The PDK used here is IHP SG13G2 with a modified .lib file: the timing, capacitance and power values were changed, while the .lef, .gds and wire RC files are unchanged. All results below are for the modified .lib, and differ from what the original PDK gives.

[src/rtl/lsu_arbiter_if.sv]
// Bus bundle between the two LSU requesters, the arbiter and the LSU.
// The slave modport is the arbiter's view; master is the requester/LSU side.
interface lsu_arbiter_if;
  logic        i_req0;
  logic        i_req1;
  logic        i_wren0;
  logic        i_wren1;
  logic [31:0] i_addr0;
  logic [31:0] i_addr1;
  logic [31:0] i_wdata0;
  logic [31:0] i_wdata1;
  logic [3:0]  i_mask0;
  logic [3:0]  i_mask1;
  logic        i_lock0;
  logic        i_lock1;
  logic        o_gnt0;
  logic        o_gnt1;
  logic        o_rvalid0;
  logic        o_rvalid1;
  logic [31:0] o_rdata;
  logic [31:0] o_lsu_addr;
  logic [31:0] o_lsu_stdata;
  logic        o_lsu_wren;
  logic [3:0]  o_lsu_mask;
  logic [31:0] i_lsu_lddata;

  modport slave (
    input  i_req0, i_req1, i_wren0, i_wren1, i_addr0, i_addr1,
           i_wdata0, i_wdata1, i_mask0, i_mask1, i_lock0, i_lock1,
           i_lsu_lddata,
    output o_gnt0, o_gnt1, o_rvalid0, o_rvalid1, o_rdata,
           o_lsu_addr, o_lsu_stdata, o_lsu_wren, o_lsu_mask
  );

  modport master (
    output i_req0, i_req1, i_wren0, i_wren1, i_addr0, i_addr1,
           i_wdata0, i_wdata1, i_mask0, i_mask1, i_lock0, i_lock1,
           i_lsu_lddata,
    input  o_gnt0, o_gnt1, o_rvalid0, o_rvalid1, o_rdata,
           o_lsu_addr, o_lsu_stdata, o_lsu_wren, o_lsu_mask
  );
endinterface

[src/rtl/lsu_arbiter.sv]
// Two-port round-robin arbiter in front of a single LSU, with bounded lock bursts
// and a registered, shared load-data return path.
module lsu_arbiter #(
  parameter int unsigned MAX_BURST = 4
) (
  input  logic          i_clk,
  input  logic          i_reset,
  lsu_arbiter_if.slave  bus
);

  localparam logic [1:0] IDLE = 2'd0;
  localparam logic [1:0] OWN0 = 2'd1;
  localparam logic [1:0] OWN1 = 2'd2;

  localparam logic [3:0] LAST_BEAT = 4'(MAX_BURST - 1);

  logic [1:0]  owner;
  logic [1:0]  owner_nxt;
  logic        ptr;
  logic        ptr_nxt;
  logic [3:0]  cnt;
  logic [3:0]  cnt_nxt;
  logic        gnt0;
  logic        gnt1;
  logic        rel0;
  logic        rel1;
  logic        rvalid0;
  logic        rvalid1;
  logic [31:0] rdata;

  assign gnt0 = (owner == OWN0) & bus.i_req0;
  assign gnt1 = (owner == OWN1) & bus.i_req1;

  assign rel0 = ~bus.i_req0 | ~bus.i_lock0 | (cnt == LAST_BEAT);
  assign rel1 = ~bus.i_req1 | ~bus.i_lock1 | (cnt == LAST_BEAT);

  // Release hands straight to the other port when it is waiting, so the
  // handoff costs no idle cycle.
  always_comb begin
    owner_nxt = owner;
    ptr_nxt   = ptr;
    cnt_nxt   = cnt;
    case (owner)
      IDLE: begin
        cnt_nxt = '0;
        if (bus.i_req0 & bus.i_req1) owner_nxt = ptr ? OWN1 : OWN0;
        else if (bus.i_req0)         owner_nxt = OWN0;
        else if (bus.i_req1)         owner_nxt = OWN1;
      end
      OWN0: begin
        if (rel0) begin
          owner_nxt = bus.i_req1 ? OWN1 : IDLE;
          ptr_nxt   = 1'b1;
          cnt_nxt   = '0;
        end else begin
          cnt_nxt = cnt + 4'd1;
        end
      end
      OWN1: begin
        if (rel1) begin
          owner_nxt = bus.i_req0 ? OWN0 : IDLE;
          ptr_nxt   = 1'b0;
          cnt_nxt   = '0;
        end else begin
          cnt_nxt = cnt + 4'd1;
        end
      end
      default: begin
        owner_nxt = IDLE;
        cnt_nxt   = '0;
      end
    endcase
  end

  always_ff @(posedge i_clk or negedge i_reset) begin
    if (!i_reset) begin
      owner <= IDLE;
      ptr   <= 1'b0;
      cnt   <= '0;
    end else begin
      owner <= owner_nxt;
      ptr   <= ptr_nxt;
      cnt   <= cnt_nxt;
    end
  end

  // Grants are mutually exclusive, so one shared data register serves both ports.
  always_ff @(posedge i_clk or negedge i_reset) begin
    if (!i_reset) begin
      rvalid0 <= 1'b0;
      rvalid1 <= 1'b0;
      rdata   <= '0;
    end else begin
      rvalid0 <= gnt0 & ~bus.i_wren0;
      rvalid1 <= gnt1 & ~bus.i_wren1;
      if ((gnt0 & ~bus.i_wren0) | (gnt1 & ~bus.i_wren1)) rdata <= bus.i_lsu_lddata;
    end
  end

  always_comb begin
    bus.o_lsu_addr   = '0;
    bus.o_lsu_stdata = '0;
    bus.o_lsu_wren   = 1'b0;
    bus.o_lsu_mask   = '0;
    case (owner)
      OWN0: begin
        bus.o_lsu_addr   = bus.i_addr0;
        bus.o_lsu_stdata = bus.i_wdata0;
        bus.o_lsu_wren   = bus.i_wren0 & bus.i_req0;
        bus.o_lsu_mask   = bus.i_req0 ? bus.i_mask0 : '0;
      end
      OWN1: begin
        bus.o_lsu_addr   = bus.i_addr1;
        bus.o_lsu_stdata = bus.i_wdata1;
        bus.o_lsu_wren   = bus.i_wren1 & bus.i_req1;
        bus.o_lsu_mask   = bus.i_req1 ? bus.i_mask1 : '0;
      end
      default: ;
    endcase
  end

  assign bus.o_gnt0    = gnt0;
  assign bus.o_gnt1    = gnt1;
  assign bus.o_rvalid0 = rvalid0;
  assign bus.o_rvalid1 = rvalid1;
  assign bus.o_rdata   = rdata;

endmodule
[src/flat_wrapper.sv]
// flat-port wrapper written by rule: the top's interface ports become plain ports
module lsu_arbiter_flat 
#(
  parameter int unsigned MAX_BURST = 4
)
  (i_clk, i_reset, bus_i_req0, bus_i_req1, bus_i_wren0, bus_i_wren1, bus_i_addr0, bus_i_addr1, bus_i_wdata0, bus_i_wdata1, bus_i_mask0, bus_i_mask1, bus_i_lock0, bus_i_lock1, bus_i_lsu_lddata, bus_o_gnt0, bus_o_gnt1, bus_o_rvalid0, bus_o_rvalid1, bus_o_rdata, bus_o_lsu_addr, bus_o_lsu_stdata, bus_o_lsu_wren, bus_o_lsu_mask);
  lsu_arbiter_if bus_i ();
  input  logic i_clk;
  input  logic i_reset;
  input wire logic [$bits(bus_i.i_req0)-1:0] bus_i_req0;
  input wire logic [$bits(bus_i.i_req1)-1:0] bus_i_req1;
  input wire logic [$bits(bus_i.i_wren0)-1:0] bus_i_wren0;
  input wire logic [$bits(bus_i.i_wren1)-1:0] bus_i_wren1;
  input wire logic [$bits(bus_i.i_addr0)-1:0] bus_i_addr0;
  input wire logic [$bits(bus_i.i_addr1)-1:0] bus_i_addr1;
  input wire logic [$bits(bus_i.i_wdata0)-1:0] bus_i_wdata0;
  input wire logic [$bits(bus_i.i_wdata1)-1:0] bus_i_wdata1;
  input wire logic [$bits(bus_i.i_mask0)-1:0] bus_i_mask0;
  input wire logic [$bits(bus_i.i_mask1)-1:0] bus_i_mask1;
  input wire logic [$bits(bus_i.i_lock0)-1:0] bus_i_lock0;
  input wire logic [$bits(bus_i.i_lock1)-1:0] bus_i_lock1;
  input wire logic [$bits(bus_i.i_lsu_lddata)-1:0] bus_i_lsu_lddata;
  output wire logic [$bits(bus_i.o_gnt0)-1:0] bus_o_gnt0;
  output wire logic [$bits(bus_i.o_gnt1)-1:0] bus_o_gnt1;
  output wire logic [$bits(bus_i.o_rvalid0)-1:0] bus_o_rvalid0;
  output wire logic [$bits(bus_i.o_rvalid1)-1:0] bus_o_rvalid1;
  output wire logic [$bits(bus_i.o_rdata)-1:0] bus_o_rdata;
  output wire logic [$bits(bus_i.o_lsu_addr)-1:0] bus_o_lsu_addr;
  output wire logic [$bits(bus_i.o_lsu_stdata)-1:0] bus_o_lsu_stdata;
  output wire logic [$bits(bus_i.o_lsu_wren)-1:0] bus_o_lsu_wren;
  output wire logic [$bits(bus_i.o_lsu_mask)-1:0] bus_o_lsu_mask;
  assign bus_i.i_req0 = bus_i_req0;
  assign bus_i.i_req1 = bus_i_req1;
  assign bus_i.i_wren0 = bus_i_wren0;
  assign bus_i.i_wren1 = bus_i_wren1;
  assign bus_i.i_addr0 = bus_i_addr0;
  assign bus_i.i_addr1 = bus_i_addr1;
  assign bus_i.i_wdata0 = bus_i_wdata0;
  assign bus_i.i_wdata1 = bus_i_wdata1;
  assign bus_i.i_mask0 = bus_i_mask0;
  assign bus_i.i_mask1 = bus_i_mask1;
  assign bus_i.i_lock0 = bus_i_lock0;
  assign bus_i.i_lock1 = bus_i_lock1;
  assign bus_i.i_lsu_lddata = bus_i_lsu_lddata;
  assign bus_o_gnt0 = bus_i.o_gnt0;
  assign bus_o_gnt1 = bus_i.o_gnt1;
  assign bus_o_rvalid0 = bus_i.o_rvalid0;
  assign bus_o_rvalid1 = bus_i.o_rvalid1;
  assign bus_o_rdata = bus_i.o_rdata;
  assign bus_o_lsu_addr = bus_i.o_lsu_addr;
  assign bus_o_lsu_stdata = bus_i.o_lsu_stdata;
  assign bus_o_lsu_wren = bus_i.o_lsu_wren;
  assign bus_o_lsu_mask = bus_i.o_lsu_mask;
  lsu_arbiter #(.MAX_BURST(MAX_BURST)) u_core (.i_clk(i_clk), .i_reset(i_reset), .bus(bus_i));
endmodule
[config.mk]
export PLATFORM = ihp-sg13g2
export DESIGN_NAME = lsu_arbiter_flat
export DESIGN_NICKNAME = d
export VERILOG_FILES = /design/src/rtl/lsu_arbiter_if.sv /design/src/rtl/lsu_arbiter.sv /design/src/flat_wrapper.sv
export SDC_FILE = /design/constraint.sdc
export NUM_CORES = 1
export LEC_CHECK = 0
export BUFFER_PORTS_ARGS = -buffer_cell sg13g2_buf_4
export CAP_MARGIN = 10
export CORE_ASPECT_RATIO = 1.5
export CORE_MARGIN = 20
export CORE_UTILIZATION = 38
export DETAILED_ROUTE_END_ITERATION = 7
export GPL_ROUTABILITY_DRIVEN = 0
export LIB_FILES = /design/modified/sg13g2_stdcell_typ_1p20V_25C.lib
export PLACE_DENSITY = 0.92
export SYNTH_ARGS = -nofsm -noshare
export SYNTH_HDL_FRONTEND = slang
export SYNTH_SLANG_ARGS = --single-unit
[constraint.sdc]
create_clock -name i_clk -period 1.14 [get_ports i_clk]
set_input_delay 0.057 -clock i_clk [delete_from_list [all_inputs] [get_ports i_clk]]
set_output_delay 0.057 -clock i_clk [all_outputs]
set_load 0.03 [all_outputs]
[ihp-sg13g2_excerpts/config.mk]
# Some lines of ihp-sg13g2/config.mk
# The design's config.mk overrides what is set with ?=.
export DONT_USE_CELLS += \
sg13g2_lgcp_1 \
sg13g2_sighold \
sg13g2_slgcp_1 \
sg13g2_dfrbp_2
export MIN_ROUTING_LAYER    ?= Metal2
export MAX_ROUTING_LAYER    ?= Metal5
[ihp-sg13g2_excerpts/tech.lef]
# Some lines of ihp-sg13g2/lef/sg13g2_tech.lef
LAYER Metal1
  TYPE ROUTING ;
  DIRECTION HORIZONTAL ;
  PITCH 0.42 ;
  WIDTH 0.16 ;
END Metal1
LAYER Metal2
  TYPE ROUTING ;
  DIRECTION VERTICAL ;
  PITCH 0.48 ;
  WIDTH 0.20 ;
END Metal2
LAYER Metal3
  TYPE ROUTING ;
  DIRECTION HORIZONTAL ;
  PITCH 0.42 ;
  WIDTH 0.20 ;
END Metal3
LAYER Metal4
  TYPE ROUTING ;
  DIRECTION VERTICAL ;
  PITCH 0.48 ;
  WIDTH 0.20 ;
END Metal4
LAYER Metal5
  TYPE ROUTING ;
  DIRECTION HORIZONTAL ;
  PITCH 0.42 ;
  WIDTH 0.20 ;
END Metal5
# Some lines of ihp-sg13g2/lef/sg13g2_stdcell.lef
SITE CoreSite
  CLASS CORE ;
  SIZE 0.48 BY 3.78 ;
END CoreSite
[ihp-sg13g2_excerpts/setRC.tcl]
# Some lines of ihp-sg13g2/setRC.tcl
# kohm/um and pF/um, for estimates until the routed wires are extracted.
set_layer_rc -layer Metal2 -resistance 2.53519E-03 -capacitance 1.69121E-04
set_layer_rc -layer Metal3 -resistance 1.54329E-03 -capacitance 1.82832E-04
set_layer_rc -layer Metal4 -resistance 6.31424E-04 -capacitance 1.66454E-04
set_layer_rc -layer Metal5 -resistance 6.84051E-04 -capacitance 8.57431E-05
set_wire_rc -signal -resistance 2.07259E-03 -capacitance 1.73072E-04
set_wire_rc -clock -resistance 2.48603E-03 -capacitance 1.44812E-04
[ihp-sg13g2_excerpts/modified/cells.lib]
/* Modified .lib (not the original IHP SG13G2 values) */
/* An excerpt, not the whole library; the values are the modified ones that the flow read. Cells:
   for some kinds of gate, the type with the most instances after synthesis of run 1. Some cells of
   the worst setup path after layout of run 1 are included. Some of that path's arcs have their
   delay table, with only the index points near the path's slews and loads. Where several tables fit
   an arc's edges, the slowest sets its delay; tables that set no delay on this path are left out.
   The other tables are samples, cut to their first index points. Other cells, attributes and tables
   are omitted. */
/* /design/modified/sg13g2_stdcell_typ_1p20V_25C.lib (modified) */
library (sg13g2_stdcell_typ_1p20V_25C) {
  delay_model : table_lookup;
  capacitive_load_unit (1,pf);
  leakage_power_unit : "1pW";
  time_unit : "1ns";
  voltage_unit : "1V";
  nom_voltage : 1.2;
  power_lut_template (POWER_7x7ds1) {
    variable_1 : input_transition_time;
    variable_2 : total_output_net_capacitance;
  }
  lu_table_template (TIMING_DELAY_7x7ds1) {
    variable_1 : input_net_transition;
    variable_2 : total_output_net_capacitance;
  }
  power_lut_template (passive_POWER_7x1ds1) {
    variable_1 : input_transition_time;
  }
  cell (sg13g2_a22oi_1) {
    area : 10.8486;
    cell_leakage_power : 259.678;
    pin (Y) {
      direction : "output";
      function : "!((A1*A2)+(B1*B2))";
      max_capacitance : 0.3;
      timing () {
        related_pin : "B1";
        timing_sense : negative_unate;
        timing_type : combinational;
        when : "(A1 * !A2)";
        cell_fall (TIMING_DELAY_7x7ds1) {
          index_1 ("0.0186, 0.0966");
          index_2 ("0.001, 0.0234");
          values ( \
            "0.0314316, 0.106018", \
            "0.0520591, 0.13582" \
          );
        }
      }
      internal_power () {
        related_pin : "B2";
        rise_power (POWER_7x7ds1) {
          index_1 ("0.0186, 0.0966");
          index_2 ("0.001, 0.0234, 0.039");
          values ( \
            "0.00219724, 0.00240472, 0.0023947", \
            "0.00197239, 0.00221272, 0.00226402" \
          );
        }
      }
    }
    pin (A1) {
      direction : "input";
      capacitance : 0.0033519;
    }
    pin (A2) {
      direction : "input";
      capacitance : 0.00334335;
    }
    pin (B1) {
      direction : "input";
      capacitance : 0.0032809;
    }
    pin (B2) {
      direction : "input";
      capacitance : 0.00325662;
    }
  }
  cell (sg13g2_and2_1) {
    area : 9.072;
    cell_leakage_power : 276.596;
    pin (X) {
      direction : "output";
      function : "(A*B)";
      max_capacitance : 0.3;
      timing () {
        related_pin : "A";
        timing_sense : positive_unate;
        timing_type : combinational;
        cell_rise (TIMING_DELAY_7x7ds1) {
          index_1 ("0.0186, 0.0966");
          index_2 ("0.001, 0.0234");
          values ( \
            "0.0689494, 0.140485", \
            "0.102427, 0.174975" \
          );
        }
      }
    }
    pin (A) {
      direction : "input";
      capacitance : 0.00221203;
    }
    pin (B) {
      direction : "input";
      capacitance : 0.00220642;
    }
  }
  cell (sg13g2_buf_1) {
    area : 7.2576;
    cell_leakage_power : 174.301;
    pin (X) {
      direction : "output";
      function : "A";
      max_capacitance : 0.3;
      timing () {
        related_pin : "A";
        timing_sense : positive_unate;
        timing_type : combinational;
        cell_rise (TIMING_DELAY_7x7ds1) {
          index_1 ("0.0186, 0.0966");
          index_2 ("0.0234, 0.039, 0.0648");
          values ( \
            "0.0887925, 0.122346, 0.177731", \
            "0.114906, 0.148514, 0.203811" \
          );
        }
      }
    }
    pin (A) {
      direction : "input";
      capacitance : 0.00219549;
    }
  }
  cell (sg13g2_buf_4) {
    area : 14.5152;
    pin (X) {
      direction : "output";
      function : "A";
      max_capacitance : 1.2;
      timing () {
        related_pin : "A";
        timing_sense : positive_unate;
        timing_type : combinational;
        cell_rise (TIMING_DELAY_7x7ds1) {
          index_1 ("0.0186, 0.0966");
          index_2 ("0.001, 0.0936, 0.156");
          values ( \
            "0.0545643, 0.112783, 0.14668", \
            "0.0866727, 0.145803, 0.179523" \
          );
        }
      }
    }
    pin (A) {
      direction : "input";
      capacitance : 0.00359109;
    }
  }
  cell (sg13g2_dfrbpq_1) {
    area : 48.9888;
    cell_leakage_power : 913.824;
    pin (Q) {
      direction : "output";
      function : "IQ";
      max_capacitance : 0.3;
    }
    pin (CLK) {
      direction : "input";
      capacitance : 0.00279738;
      internal_power () {
        rise_power (passive_POWER_7x1ds1) {
          index_1 ("0.0186, 0.0966, 0.174");
          values ( \
            "0.00618621, 0.00596988, 0.00598466" \
          );
        }
      }
    }
    pin (D) {
      direction : "input";
      capacitance : 0.00143382;
    }
    pin (RESET_B) {
      direction : "input";
      capacitance : 0.00513753;
    }
    ff (IQ,IQN) {
      clear : "RESET_B'";
      clocked_on : "CLK";
      next_state : "D";
    }
  }
  cell (sg13g2_dfrbpq_2) {
    area : 50.8032;
    pin (Q) {
      direction : "output";
      function : "IQ";
      max_capacitance : 0.6;
      timing () {
        related_pin : "CLK";
        timing_sense : non_unate;
        timing_type : rising_edge;
        cell_rise (TIMING_DELAY_7x7ds1) {
          index_1 ("0.0186, 0.0966");
          index_2 ("0.001, 0.0468");
          values ( \
            "0.179203, 0.255992", \
            "0.21938, 0.29616" \
          );
        }
      }
    }
    pin (CLK) {
      direction : "input";
      capacitance : 0.00280685;
    }
    pin (D) {
      direction : "input";
      capacitance : 0.00143751;
    }
    pin (RESET_B) {
      direction : "input";
      capacitance : 0.00518203;
    }
    ff (IQ,IQN) {
      clear : "RESET_B'";
      clocked_on : "CLK";
      next_state : "D";
    }
  }
  cell (sg13g2_inv_1) {
    area : 5.4432;
    cell_leakage_power : 141.127;
    pin (Y) {
      direction : "output";
      function : "!(A)";
      max_capacitance : 0.3;
      timing () {
        related_pin : "A";
        timing_sense : negative_unate;
        timing_type : combinational;
        cell_rise (TIMING_DELAY_7x7ds1) {
          index_1 ("0.0186, 0.0966");
          index_2 ("0.001, 0.0234");
          values ( \
            "0.0187139, 0.0772562", \
            "0.0362484, 0.115915" \
          );
        }
      }
    }
    pin (A) {
      direction : "input";
      capacitance : 0.00321154;
    }
  }
  cell (sg13g2_mux2_1) {
    area : 18.144;
    cell_leakage_power : 315.314;
    pin (X) {
      direction : "output";
      function : "(!S*A0)+(S*A1)";
      max_capacitance : 0.3;
      timing () {
        related_pin : "A0";
        timing_sense : positive_unate;
        timing_type : combinational;
        cell_rise (TIMING_DELAY_7x7ds1) {
          index_1 ("0.0186, 0.0966, 0.174");
          index_2 ("0.001, 0.0234, 0.039");
          values ( \
            "0.0606548, 0.114873, 0.148953", \
            "0.08792, 0.142394, 0.176548", \
            "0.106474, 0.161633, 0.195897" \
          );
        }
      }
      internal_power () {
        related_pin : "S";
        rise_power (POWER_7x7ds1) {
          index_1 ("0.0186, 0.0966, 0.174");
          index_2 ("0.001, 0.0234");
          values ( \
            "0.00762449, 0.00794419", \
            "0.00754776, 0.00785125", \
            "0.00752155, 0.00776557" \
          );
        }
      }
    }
    pin (A0) {
      direction : "input";
      capacitance : 0.0030308;
    }
    pin (A1) {
      direction : "input";
      capacitance : 0.00314422;
    }
    pin (S) {
      direction : "input";
      capacitance : 0.00550484;
    }
  }
  cell (sg13g2_nand2_1) {
    area : 7.2576;
    cell_leakage_power : 181.178;
    pin (Y) {
      direction : "output";
      function : "!(A*B)";
      max_capacitance : 0.3;
      timing () {
        related_pin : "A";
        timing_sense : negative_unate;
        timing_type : combinational;
        cell_rise (TIMING_DELAY_7x7ds1) {
          index_1 ("0.0186, 0.0966, 0.174");
          index_2 ("0.001, 0.0234, 0.039");
          values ( \
            "0.020219, 0.0773057, 0.115785", \
            "0.038898, 0.115267, 0.155119", \
            "0.0482196, 0.145344, 0.189956" \
          );
        }
      }
    }
    pin (A) {
      direction : "input";
      capacitance : 0.00291479;
    }
    pin (B) {
      direction : "input";
      capacitance : 0.0030079;
    }
  }
  cell (sg13g2_nor2_1) {
    area : 7.2576;
    cell_leakage_power : 140.141;
    pin (Y) {
      direction : "output";
      function : "!(A+B)";
      max_capacitance : 0.3;
    }
    pin (A) {
      direction : "input";
      capacitance : 0.00310149;
    }
    pin (B) {
      direction : "input";
      capacitance : 0.00297744;
    }
  }
  cell (sg13g2_nor2b_2) {
    area : 12.7008;
    pin (Y) {
      direction : "output";
      function : "!(A+!B_N)";
      max_capacitance : 0.6;
      timing () {
        related_pin : "B_N";
        timing_sense : positive_unate;
        timing_type : combinational;
        cell_rise (TIMING_DELAY_7x7ds1) {
          index_1 ("0.0186, 0.0966");
          index_2 ("0.001, 0.0468, 0.078");
          values ( \
            "0.0974111, 0.265338, 0.376687", \
            "0.144564, 0.312637, 0.42434" \
          );
        }
      }
    }
    pin (A) {
      direction : "input";
      capacitance : 0.00578508;
    }
    pin (B_N) {
      direction : "input";
      capacitance : 0.00273408;
    }
  }
  cell (sg13g2_o21ai_1) {
    area : 9.072;
    cell_leakage_power : 316.6;
    pin (Y) {
      direction : "output";
      function : "!((A1+A2)*B1)";
      max_capacitance : 0.3;
      timing () {
        related_pin : "A1";
        timing_sense : negative_unate;
        timing_type : combinational;
        cell_rise (TIMING_DELAY_7x7ds1) {
          index_1 ("0.0186, 0.0966");
          index_2 ("0.001, 0.0234");
          values ( \
            "0.0775361, 0.259407", \
            "0.110604, 0.296997" \
          );
        }
      }
    }
    pin (A1) {
      direction : "input";
      capacitance : 0.00380985;
    }
    pin (A2) {
      direction : "input";
      capacitance : 0.00377488;
    }
    pin (B1) {
      direction : "input";
      capacitance : 0.00362688;
    }
  }
  cell (sg13g2_xnor2_1) {
    area : 14.5152;
    cell_leakage_power : 290.203;
    pin (Y) {
      direction : "output";
      function : "!(A^B)";
      max_capacitance : 0.3;
      timing () {
        related_pin : "A";
        timing_sense : non_unate;
        timing_type : combinational;
        cell_rise (TIMING_DELAY_7x7ds1) {
          index_1 ("0.0186, 0.0966, 0.174");
          index_2 ("0.001, 0.0234");
          values ( \
            "0.0462367, 0.158453", \
            "0.0696471, 0.185796", \
            "0.0841901, 0.209412" \
          );
        }
      }
    }
    pin (A) {
      direction : "input";
      capacitance : 0.004385;
    }
    pin (B) {
      direction : "input";
      capacitance : 0.00396888;
    }
  }
}
# results with the modified .lib
---- The excerpt's cells in the synthesized netlist of run 1 ----
cells by type
  cell              number  total area (µm²)
  a22oi_1           70      759.4
  inv_1             70      381.0
  dfrbpq_1          41      2008.5
  mux2_1            33      598.8
  buf_1             15      108.9
  and2_1            5       45.4
  nor2_1            5       36.3
  o21ai_1           3       27.2
  nand2_1           3       21.8
  xnor2_1           2       29.0
  other types (14)  21      275.8
  total             268     4292.0

---- Slew, load and delay along the final worst setup path of run 1 ----
Extracted parasitics: loads include the wires, and delays are computed at the effective capacitance, not at the whole load.
start of the path
  path type ............................... reg-to-output
  launch clock arrival .................... 0.1626 ns
arc by arc
  cell      pins    transitions  input wire delay (ns)  input transition (ns)  fanout  output load (pF)  arc delay (ns)  output arrival (ns)
  dfrbpq_2  CLK->Q  rise->rise   0.0000                 0.0327                 3       0.0156            0.2108          0.3734
  nor2b_2   B_N->Y  rise->rise   0.0001                 0.0477                 2       0.0069            0.1367          0.5103
  buf_2     A->X    rise->rise   0.0001                 0.0575                 7       0.0311            0.0929          0.6033
  buf_1     A->X    rise->rise   0.0003                 0.0564                 5       0.0270            0.1091          0.7127
  buf_4     A->X    rise->rise   0.0002                 0.0895                 8       0.0427            0.1100          0.8230
  a22oi_1   B1->Y   rise->fall   0.0008                 0.0454                 1       0.0069            0.0591          0.8828
  inv_1     A->Y    fall->rise   0.0001                 0.0545                 1       0.0054            0.0403          0.9232
  buf_4     A->X    rise->rise   0.0001                 0.0326                 1       0.0338            0.0808          1.0040
end of the path
  data arrival time ....................... 1.0045 ns
  data required time ...................... 1.0830 ns
  setup slack ............................. 0.0785 ns

# results with the modified .lib
==> results.cfg, run 1 <==
[detailed_routing]
wire_per_inst_um = 35.8
first_iter_violations = 285
via_per_inst = 5.65
dr_total_vias = 3345
drc = 0
postRouteAntennaNets = 0
dr.pass1.iters = 5
wirelength_um = 21200

[pwr]
swShare_pct = 48.7
switchingPower_mw = 3.34
leakagePower_nw = 391
p_seq_share_pct = 26.6
power.density_mw_per_mm2 = 781
pwr-share-comb_pct = 65.4
peakVddDrop_mv = 6.94
pwr-share-clk_pct = 8.0
p_int_mw = 3.51

[clock_tree]
cts_made_buffers = 9
path_clk_slew_ns = 0.03
root_buffer = buf_4
clock_latency_ns = 0.17
cts_tree = done
clkSinkCount = 41
h-tree-depth = 3
clk_path_buf_depth = 2

[placed_design]
dpl.cell_count = 568
place_ws_ns = 0.0325
io_buffers = 280
placed_area_mm2 = 0.00848
hpwl_um = 19000

[sta]
max-slew-margin-rel_pct = 93.2
fmax_ghz = 0.942
tightest_slew_ns = 0.170
hold_slack_ns = 0.0452
finClkSkew_ns = 0.00349
finalMaxSlewViolations = 0
finalHoldViolations = 0
drv_fanout = 0
fin_ws_ns = 0.0785
period_needed_ns = 1.06
setup_viol = 0
period_share_pct = 93.1

[yosys]
ys_warn_count = 1
syn_nets = 444
ys_types = 24
avgSynthCellArea_um2 = 16.0
synth_top_flop_cell = dfrbpq_1
ys_seq_elements = 41
synthCells = 268
syn_area_mm2 = 0.00429
seq_area_frac_synth_pct = 46.8

[setup_path]
crit_type = reg2out
worstSetupEndpointType = primary output
critPathMaxStageDelay_ns = 0.21
cp_common_cell = buf_4
cp.required_ns = 1.08
crit_fanout = 8
path_buf_inv = 5
critical_path.top_delay_family = buffers and inverters
cp-start-kind = register
crit_slowest_cell = dfrbpq_2
worstPathCellList = nor2b_2 -> buf_2 -> buf_1 -> buf_4 -> a22oi_1 -> inv_1 -> buf_4
worst_ep_arrival_time_ns = 1.00

[final_layout]
finalInstanceArea_mm2 = 0.00878
multi_input_area_mm2 = 0.00172
final_cell_mix = buf_4 (298), inv_1 (77), a22oi_1 (70)
n_antenna_cell = 0
nets = 763
drive_above_1_share_pct = 54.1
final_core_utilization_pct = 81.5
final_cells = 592
n_fill_cell = 387
syn2layout_area_growth_pct = 104
seq_area_mm2 = 0.00201
layout_commonest_cell = buf_4

[global_routing]
grtUsagemetal3_pct = 17.3
grtUsageTotal_pct = 13.3
grt_max_degree = 9
grt_overflow = 0
grt_util_metal4_pct = 0.987
antenna_found_initial = 0
grt_use_metal2_pct = 37.7
grt_pass1_wl_um = 29200
busiest_layer = Metal2
first_global_vias = 3229

[hold_path]
min_path_type = in2reg

[floorplanning]
pin_count = 281
initial_utilization_pct = 39.8
core_area_mm2 = 0.0108
nWellTaps = 0
dieArea_mm2 = 0.0216
die_h_um = 170
die_w_um = 127
rows = 33

[outcome]
status = complete, no violations

[run]
maxCapViolations = 0
## layout make-up
class,count,share of cell area (%)
repair buffers,326,51.0
flip-flops and latches,41,22.9
multi-input cells,137,19.6
inverters,72,4.55
clock buffers,9,1.49
clock inverters,7,0.434
## cell usage after synthesis (2+ instances only)
cell | n | area (um2)
a22oi_1 | 70 | 759
and2_1 | 5 | 45.4
buf_1 | 15 | 109
buf_8 | 3 | 70.8
dfrbpq_1 | 41 | 2010
inv_1 | 70 | 381
mux2_1 | 33 | 599
nand2_1 | 3 | 21.8
nor2_1 | 5 | 36.3
nor2_2 | 2 | 21.8
nor2b_1 | 3 | 27.2
nor3_1 | 3 | 27.2
o21ai_1 | 3 | 27.2
xnor2_1 | 2 | 29.0
## sequential cells by signal, summed over array words and instances (netlist names)
| signal | flops |
|---|---|
| u_core.bus.o_rdata | 32 |
| u_core.bus.o_rvalid0 | 1 |
| u_core.bus.o_rvalid1 | 1 |
| u_core.cnt | 4 |
| u_core.owner | 2 |
| u_core.ptr | 1 |
## metal layers
layer / up-vias / wire (um)
Metal4: 0 / 1380
Metal3: 150 / 8000
Metal5: - / 0
Metal1: 1589 / -
Metal2: 1606 / 11800
## kinds of logic (layout without fill, tap and decap cells)
| group | Yosys count | after routing | share of synthesized area [%] |
|---|---|---|---|
| simple gates | 26 | 26 | 5.92 |
| compound gates | 75 | 75 | 18.8 |
| xor+xnor | 3 | 3 | 1.01 |
| buf+inv | 90 | 414 | 13.5 |
| mux | 33 | 33 | 14.0 |
| flops | 41 | 41 | 46.8 |
## stage by stage
step	TNS (ns)	power (mW)
global route	-0.00364	7.23
detailed placement	0	6.20
finish	0	6.85
CTS	0	6.83
floorplan	0	4.17
global placement	0	6.06
## final timing paths
| check | to | depth (start not counted) | startpoint | slack [ns] |
|---|---|---|---|---|
| setup / recovery | bus_o_lsu_addr[6] | 7 | u_core.owner[0] | 0.08 |
| hold / removal | u_core.bus.o_rvalid0 | 2 | bus_i_wren0 | 0.05 |
| setup reg to reg | u_core.bus.o_rdata[5] | 7 | u_core.owner[0] | 0.09 |
| hold reg to reg | u_core.bus.o_rdata[12] | 1 | u_core.bus.o_rdata[12] | 0.31 |
| max in group asynchronous | u_core.bus.o_rvalid1 | 3 | i_reset | 0.70 |
| min in group asynchronous | u_core.bus.o_rdata[28] | 1 | i_reset | 0.07 |
## what timing repair did
action,4_1_cts,5_1_grt
hold buffers,0,0
resized for setup,12,9
setup endpoints to repair,54,78
pin swaps,0,1
setup buffers,3,5
## worst reg2reg max path: cells and delay by family, from the launching register on
kind	cells	stage delay [ns]
AND/OR/NAND/NOR	3	0.33
multiplexers	1	0.13
buffers and inverters	3	0.26
flip-flops	1	0.21
## power groups by stage
stage | logic, mW | clock network, mW | registers, mW
after floorplan | 1.88 | 0 | 2.29
after global placement | 4.26 | 0 | 1.80
after detailed placement | 4.35 | 0 | 1.85
after CTS | 4.43 | 0.565 | 1.84
after global routing | 4.73 | 0.620 | 1.88
final | 4.48 | 0.550 | 1.82
Note: power is estimated with default switching activity, not from simulation.
==> run 2, diff against run 1 <==
--- a/config.mk
+++ b/config.mk
@@ -10,6 +10,8 @@
 export CORE_ASPECT_RATIO = 1.5
 export CORE_MARGIN = 20
 export CORE_UTILIZATION = 38
+export CTS_BUF_LIST = sg13g2_buf_8
+export CTS_CLUSTER_DIAMETER = 200
 export DETAILED_ROUTE_END_ITERATION = 7
 export GPL_ROUTABILITY_DRIVEN = 0
 export LIB_FILES = /design/modified/sg13g2_stdcell_typ_1p20V_25C.lib
# results with the modified .lib
==> run 2 against run 1 <==
Design area grew 0.19%. Hold slack gained 0.043 ns. Sequential share of layout area is essentially flat. Clock power grew 43%. Critical path type unchanged.
==> results.cfg, run 2 (synthesis gave the netlist of run 1 again) <==
[outcome]
status = complete, no violations

[pwr]
peakVddDrop_mv = 10.8
power.density_mw_per_mm2 = 801
leakagePower_nw = 392

[setup_path]
crit_type = reg2out
crit_fanout = 8
rrSetupSlack_ns = 0.07
worstPathCellList = nor2b_2 -> buf_2 -> and2_1 -> a22oi_1 -> inv_1 -> buf_4
worstSetupEndpointType = primary output
reg2reg_to = u_core.bus.o_rdata[22]
cp.required_ns = 1.08
critPathMaxStageDelay_ns = 0.23
cp-start-kind = register
startpoint = u_core.owner[1]
worst_ep_arrival_time_ns = 1.02
r2r_cells = 6
r2r_start = u_core.owner[0]
crit_slowest_cell = dfrbpq_2

[clock_tree]
clk_path_buf_depth = 2
h-tree-depth = 3
cts_tree = done
root_buffer = buf_8
cts_made_buffers = 9
path_clk_slew_ns = 0.02
clkSinkCount = 41
clock_latency_ns = 0.13

[sta]
max-slew-margin-rel_pct = 87.6
hold_slack_ns = 0.0885
rsz0062_at_grt = true
period_needed_ns = 1.08
finalHoldViolations = 0
finClkSkew_ns = 0.00321
fmax_ghz = 0.926
tightest_slew_ns = 0.310
setup_viol = 0
drv_fanout = 0
period_share_pct = 94.7
fin_ws_ns = 0.0606
finalMaxSlewViolations = 0

[run]
maxCapViolations = 0

[final_layout]
largest_register_ffs = 32
syn2layout_area_growth_pct = 105
drive_above_1_share_pct = 53.5
n_antenna_cell = 0
final_cell_mix = buf_4 (283), inv_1 (77), a22oi_1 (70)
layout_commonest_cell = buf_4
final_core_utilization_pct = 81.6
nets = 760
n_fill_cell = 386

[detailed_routing]
postRouteAntennaNets = 0
first_iter_violations = 257
drc = 0
dr_total_vias = 3283
via_per_inst = 5.57
wirelength_um = 20900
wire_per_inst_um = 35.6
dr.pass1.iters = 4

[floorplanning]
pin_count = 281
rows = 33
initial_utilization_pct = 39.8
nWellTaps = 0
die_h_um = 170
core_area_mm2 = 0.0108
dieArea_mm2 = 0.0216
die_w_um = 127

[global_routing]
grt_pass1_wl_um = 29100
first_global_vias = 3226
grt_overflow = 0
grtUsageTotal_pct = 13.3
grt_max_degree = 9
antenna_found_initial = 0

[placed_design]
place_ws_ns = 0.0325
io_buffers = 280
hpwl_um = 19000

[hold_path]
hold_path_depth = 2
min_path_type = in2reg
worstHoldStart = bus_i_lsu_lddata[16]
holdPathEnd = u_core.bus.o_rdata[16]
## run 2: cell types whose count changed in the layout (fill, tap and decap cells not counted), sizes merged
| cell | before | now |
|---|---|---|
| buf | 335 | 332 |
## run 2: critical path: cells and delay by family (launching register included)
kind                   cells  cell delay [ns]
AO/OA/AOI/OAI              1             0.09
flip-flops                 1             0.23
buffers and inverters      3             0.24
AND/OR/NAND/NOR            2             0.34
## run 2: routing by layer
| layer | track usage (%) | routed length (um) |
|---|---|---|
| Metal2 | 37.0 | 11600 |
| Metal3 | 17.5 | 7930 |
| Metal4 | 1.29 | 1460 |
| Metal5 | 0 | 0 |
## run 2: how the worst max path moves through the flow
stage                                 to  slack, ns  cells after the start
floorplan              bus_o_lsu_mask[0]       0.11                      4
global placement     bus_o_lsu_stdata[7]       0.07                      7
detailed placement  bus_o_lsu_stdata[25]       0.03                      7
CTS                 bus_o_lsu_stdata[19]      0.004                      7
global route           bus_o_lsu_addr[6]      -0.03                      7
finish                 bus_o_lsu_mask[2]       0.06                      6
## run 2: metrics by stage
stage / TNS [ns] / std cells / area (um2) / power, mW
after floorplan: 0 / 268 / 4290 / 4.17
after global placement: 0 / 568 / 8480 / 6.06
after detailed placement: 0 / 568 / 8480 / 6.20
after CTS: 0 / 584 / 8750 / 7.05
after global routing: -0.338 / 589 / 8800 / 7.43
final: 0 / 589 / 8800 / 7.05
## run 2: timing repair
item                                    CTS  global route
endpoints found under the setup margin   48            70
resized for setup                         9             3
pin swaps                                 0             1
setup buffers                             0             5
hold buffers                              0             0
gates cloned                              0             0
## run 2: cell type report
type,instances,area [um2],share of cell area (%)
multi-input cells,137,1710,19.5
clock buffers,9,212,2.41
clock inverters,7,38.1,0.433
flip-flops and latches,41,2010,22.9
repair buffers,323,4420,50.2
inverters,72,399,4.54
## run 2: report_power, final
| group | internal (mW) | total [mW] | switching [mW] |
|---|---|---|---|
| clock network | 0.413 | 0.788 | 0.375 |
| logic | 1.70 | 4.42 | 2.73 |
| registers | 1.57 | 1.84 | 0.263 |
| total | 3.68 | 7.05 | 3.36 |
==> run 3, diff against run 2 <==
--- a/config.mk
+++ b/config.mk
@@ -5,17 +5,17 @@
 export SDC_FILE = /design/constraint.sdc
 export NUM_CORES = 1
 export LEC_CHECK = 0
-export BUFFER_PORTS_ARGS = -buffer_cell sg13g2_buf_4
 export CAP_MARGIN = 10
 export CORE_ASPECT_RATIO = 1.5
 export CORE_MARGIN = 20
-export CORE_UTILIZATION = 38
+export CORE_UTILIZATION = 55
 export CTS_BUF_LIST = sg13g2_buf_8
 export CTS_CLUSTER_DIAMETER = 200
 export DETAILED_ROUTE_END_ITERATION = 7
+export DONT_BUFFER_PORTS = 1
 export GPL_ROUTABILITY_DRIVEN = 0
 export LIB_FILES = /design/modified/sg13g2_stdcell_typ_1p20V_25C.lib
-export PLACE_DENSITY = 0.92
+export PLACE_DENSITY = 0.82
 export SYNTH_ARGS = -nofsm -noshare
 export SYNTH_HDL_FRONTEND = slang
 export SYNTH_SLANG_ARGS = --single-unit
# results with the modified .lib
==> run 3 against run 2 <==
Flip-flop and latch count unchanged. Clock-buffer cell count unchanged. Maximum frequency down 1.0%. Global-route usage down 0.48 points. First-iteration DRC count unchanged. Critical path type unchanged. Sequential share of layout area up 12 points. Via count down 30%. Largest power group unchanged. Design area down 35%.
==> results.cfg, run 3 (synthesis gave the netlist of run 1 again) <==
[clock_tree]
clk_path_buf_depth = 2
path_clk_slew_ns = 0.02
root_buffer = buf_8
clkSinkCount = 41
cts_made_buffers = 9
cts.hold.buffers_added = 0
cts_setup_buffers = 0
clock_latency_ns = 0.12
cts_tree = done
h-tree-depth = 3

[sta]
tightest_slew_ns = 0.200
max-slew-margin-rel_pct = 92.0
period_share_pct = 95.7
finalHoldViolations = 0
fmax_ghz = 0.917
drv_fanout = 0
setup_viol = 0
finalMaxSlewViolations = 0
fin_ws_ns = 0.0492
period_needed_ns = 1.09
hold_slack_ns = 0.0117
finClkSkew_ns = 0.00282

[final_layout]
layout_commonest_cell = inv_1
n_antenna_cell = 0
final_cell_mix = inv_1 (74), a22oi_1 (70), buf_8 (54)
seq_area_mm2 = 0.00201
drive_above_1_share_pct = 26.2
syn2layout_area_growth_pct = 33.3
final_core_utilization_pct = 78.4
multi_input_area_mm2 = 0.00171
n_fill_cell = 275
nets = 514
largest_register_ffs = 32

[placed_design]
hpwl_um = 14800
place_ws_ns = 0.0493
io_buffers = 0

[global_routing]
grtUsageTotal_pct = 12.8
grt_max_degree = 42
first_global_vias = 2109
grt_overflow = 0
grt_pass1_wl_um = 21300
antenna_found_initial = 0

[detailed_routing]
wl_metal2_um = 7160
postRouteAntennaNets = 0
dr.pass1.iters = 4
dr_total_vias = 2314
first_iter_violations = 257
wl_metal4_um = 948
drc = 0
via_per_inst = 6.75
route.metal3.wl_um = 8030
wire_per_inst_um = 47.1
wirelength_um = 16200

[floorplanning]
nWellTaps = 0
rows = 27
die_h_um = 148
dieArea_mm2 = 0.0166
core_area_mm2 = 0.00730
pin_count = 281
die_w_um = 112
initial_utilization_pct = 58.8

[pwr]
peakVddDrop_mv = 12.0
power.density_mw_per_mm2 = 1110
leakagePower_nw = 274

[setup_path]
worstPathCellList = buf_2 -> nor2b_2 -> buf_2 -> buf_2 -> buf_2 -> a22oi_1 -> inv_1 -> buf_8
cp_common_cell = buf_2
crit_slowest_cell = dfrbpq_2
worst_ep_arrival_time_ns = 1.03
worstSetupEndpointType = primary output
critPathMaxStageDelay_ns = 0.21
crit_type = reg2out
crit_fanout = 8
cp-start-kind = register
cp.required_ns = 1.08

[hold_path]
min_path_type = in2reg

[run]
maxCapViolations = 0

[outcome]
status = complete, no violations
run 3: cell types whose count changed in the layout (fill, tap and decap cells not counted):
cell   change
buf_1     -18
buf_2      +8
buf_4    -281
buf_8     +45
inv_1      -3
inv_2      +3
run 3: final cells by class:
cell class	instances	area share, %
clock buffer	9	3.71
clock inverter	7	0.665
inverter	72	7.07
multi-input combinational	137	29.9
sequential	41	35.1
timing repair buffer	77	23.5
run 3: final timing paths:
kind	startpoint	to	slack (ns)	cells past startpoint
min reg2reg	u_core.cnt[0]	u_core.cnt[0]	0.30	1
min in group asynchronous	i_reset	u_core.bus.o_rdata[4]	0.04	0
max	u_core.owner[1]	bus_o_lsu_stdata[22]	0.05	8
max in group asynchronous	i_reset	u_core.bus.o_rdata[30]	1.07	0
min	bus_i_wren1	u_core.bus.o_rvalid1	0.01	1
max reg2reg	u_core.owner[1]	u_core.bus.o_rdata[8]	0.08	6
run 3: critical path: cells and delay by family, from the launching register on:
family          cells  cell delay [ns]
compound gates      1             0.06
simple gates        1             0.13
flops               1             0.21
buf+inv             6             0.51
run 3: through the flow:
stage	instance area [um2]	TNS [ns]	cells	power (mW)
after global placement	5430	0	327	5.46
after detailed placement	5430	0	327	5.56
after global routing	5730	-0.00172	343	6.69
final	5730	0	343	6.37
after CTS	5710	0	343	6.38
after floorplan	4290	0	268	4.17
run 3: timing repair:
item | CTS | global route
endpoints found under the hold margin | 0 | 0
resized for setup | 15 | 8
endpoints found under the setup margin | 39 | 50
run 3: layer usage:
layer | up-vias | track usage (%) | part of all wire (%)
Metal5 | - | 0 | 0.056
Metal4 | 4 | 2.66 | 5.9
Metal1 | 1090 | - | -
Metal2 | 1118 | 30.0 | 44
Metal3 | 102 | 20.2 | 50
run 3: report_power, final:
group	total, mW	switching, mW	internal (mW)
clock network	0.777	0.364	0.413
logic	3.17	1.89	1.28
registers	2.42	0.848	1.58
total	6.37	3.10	3.27
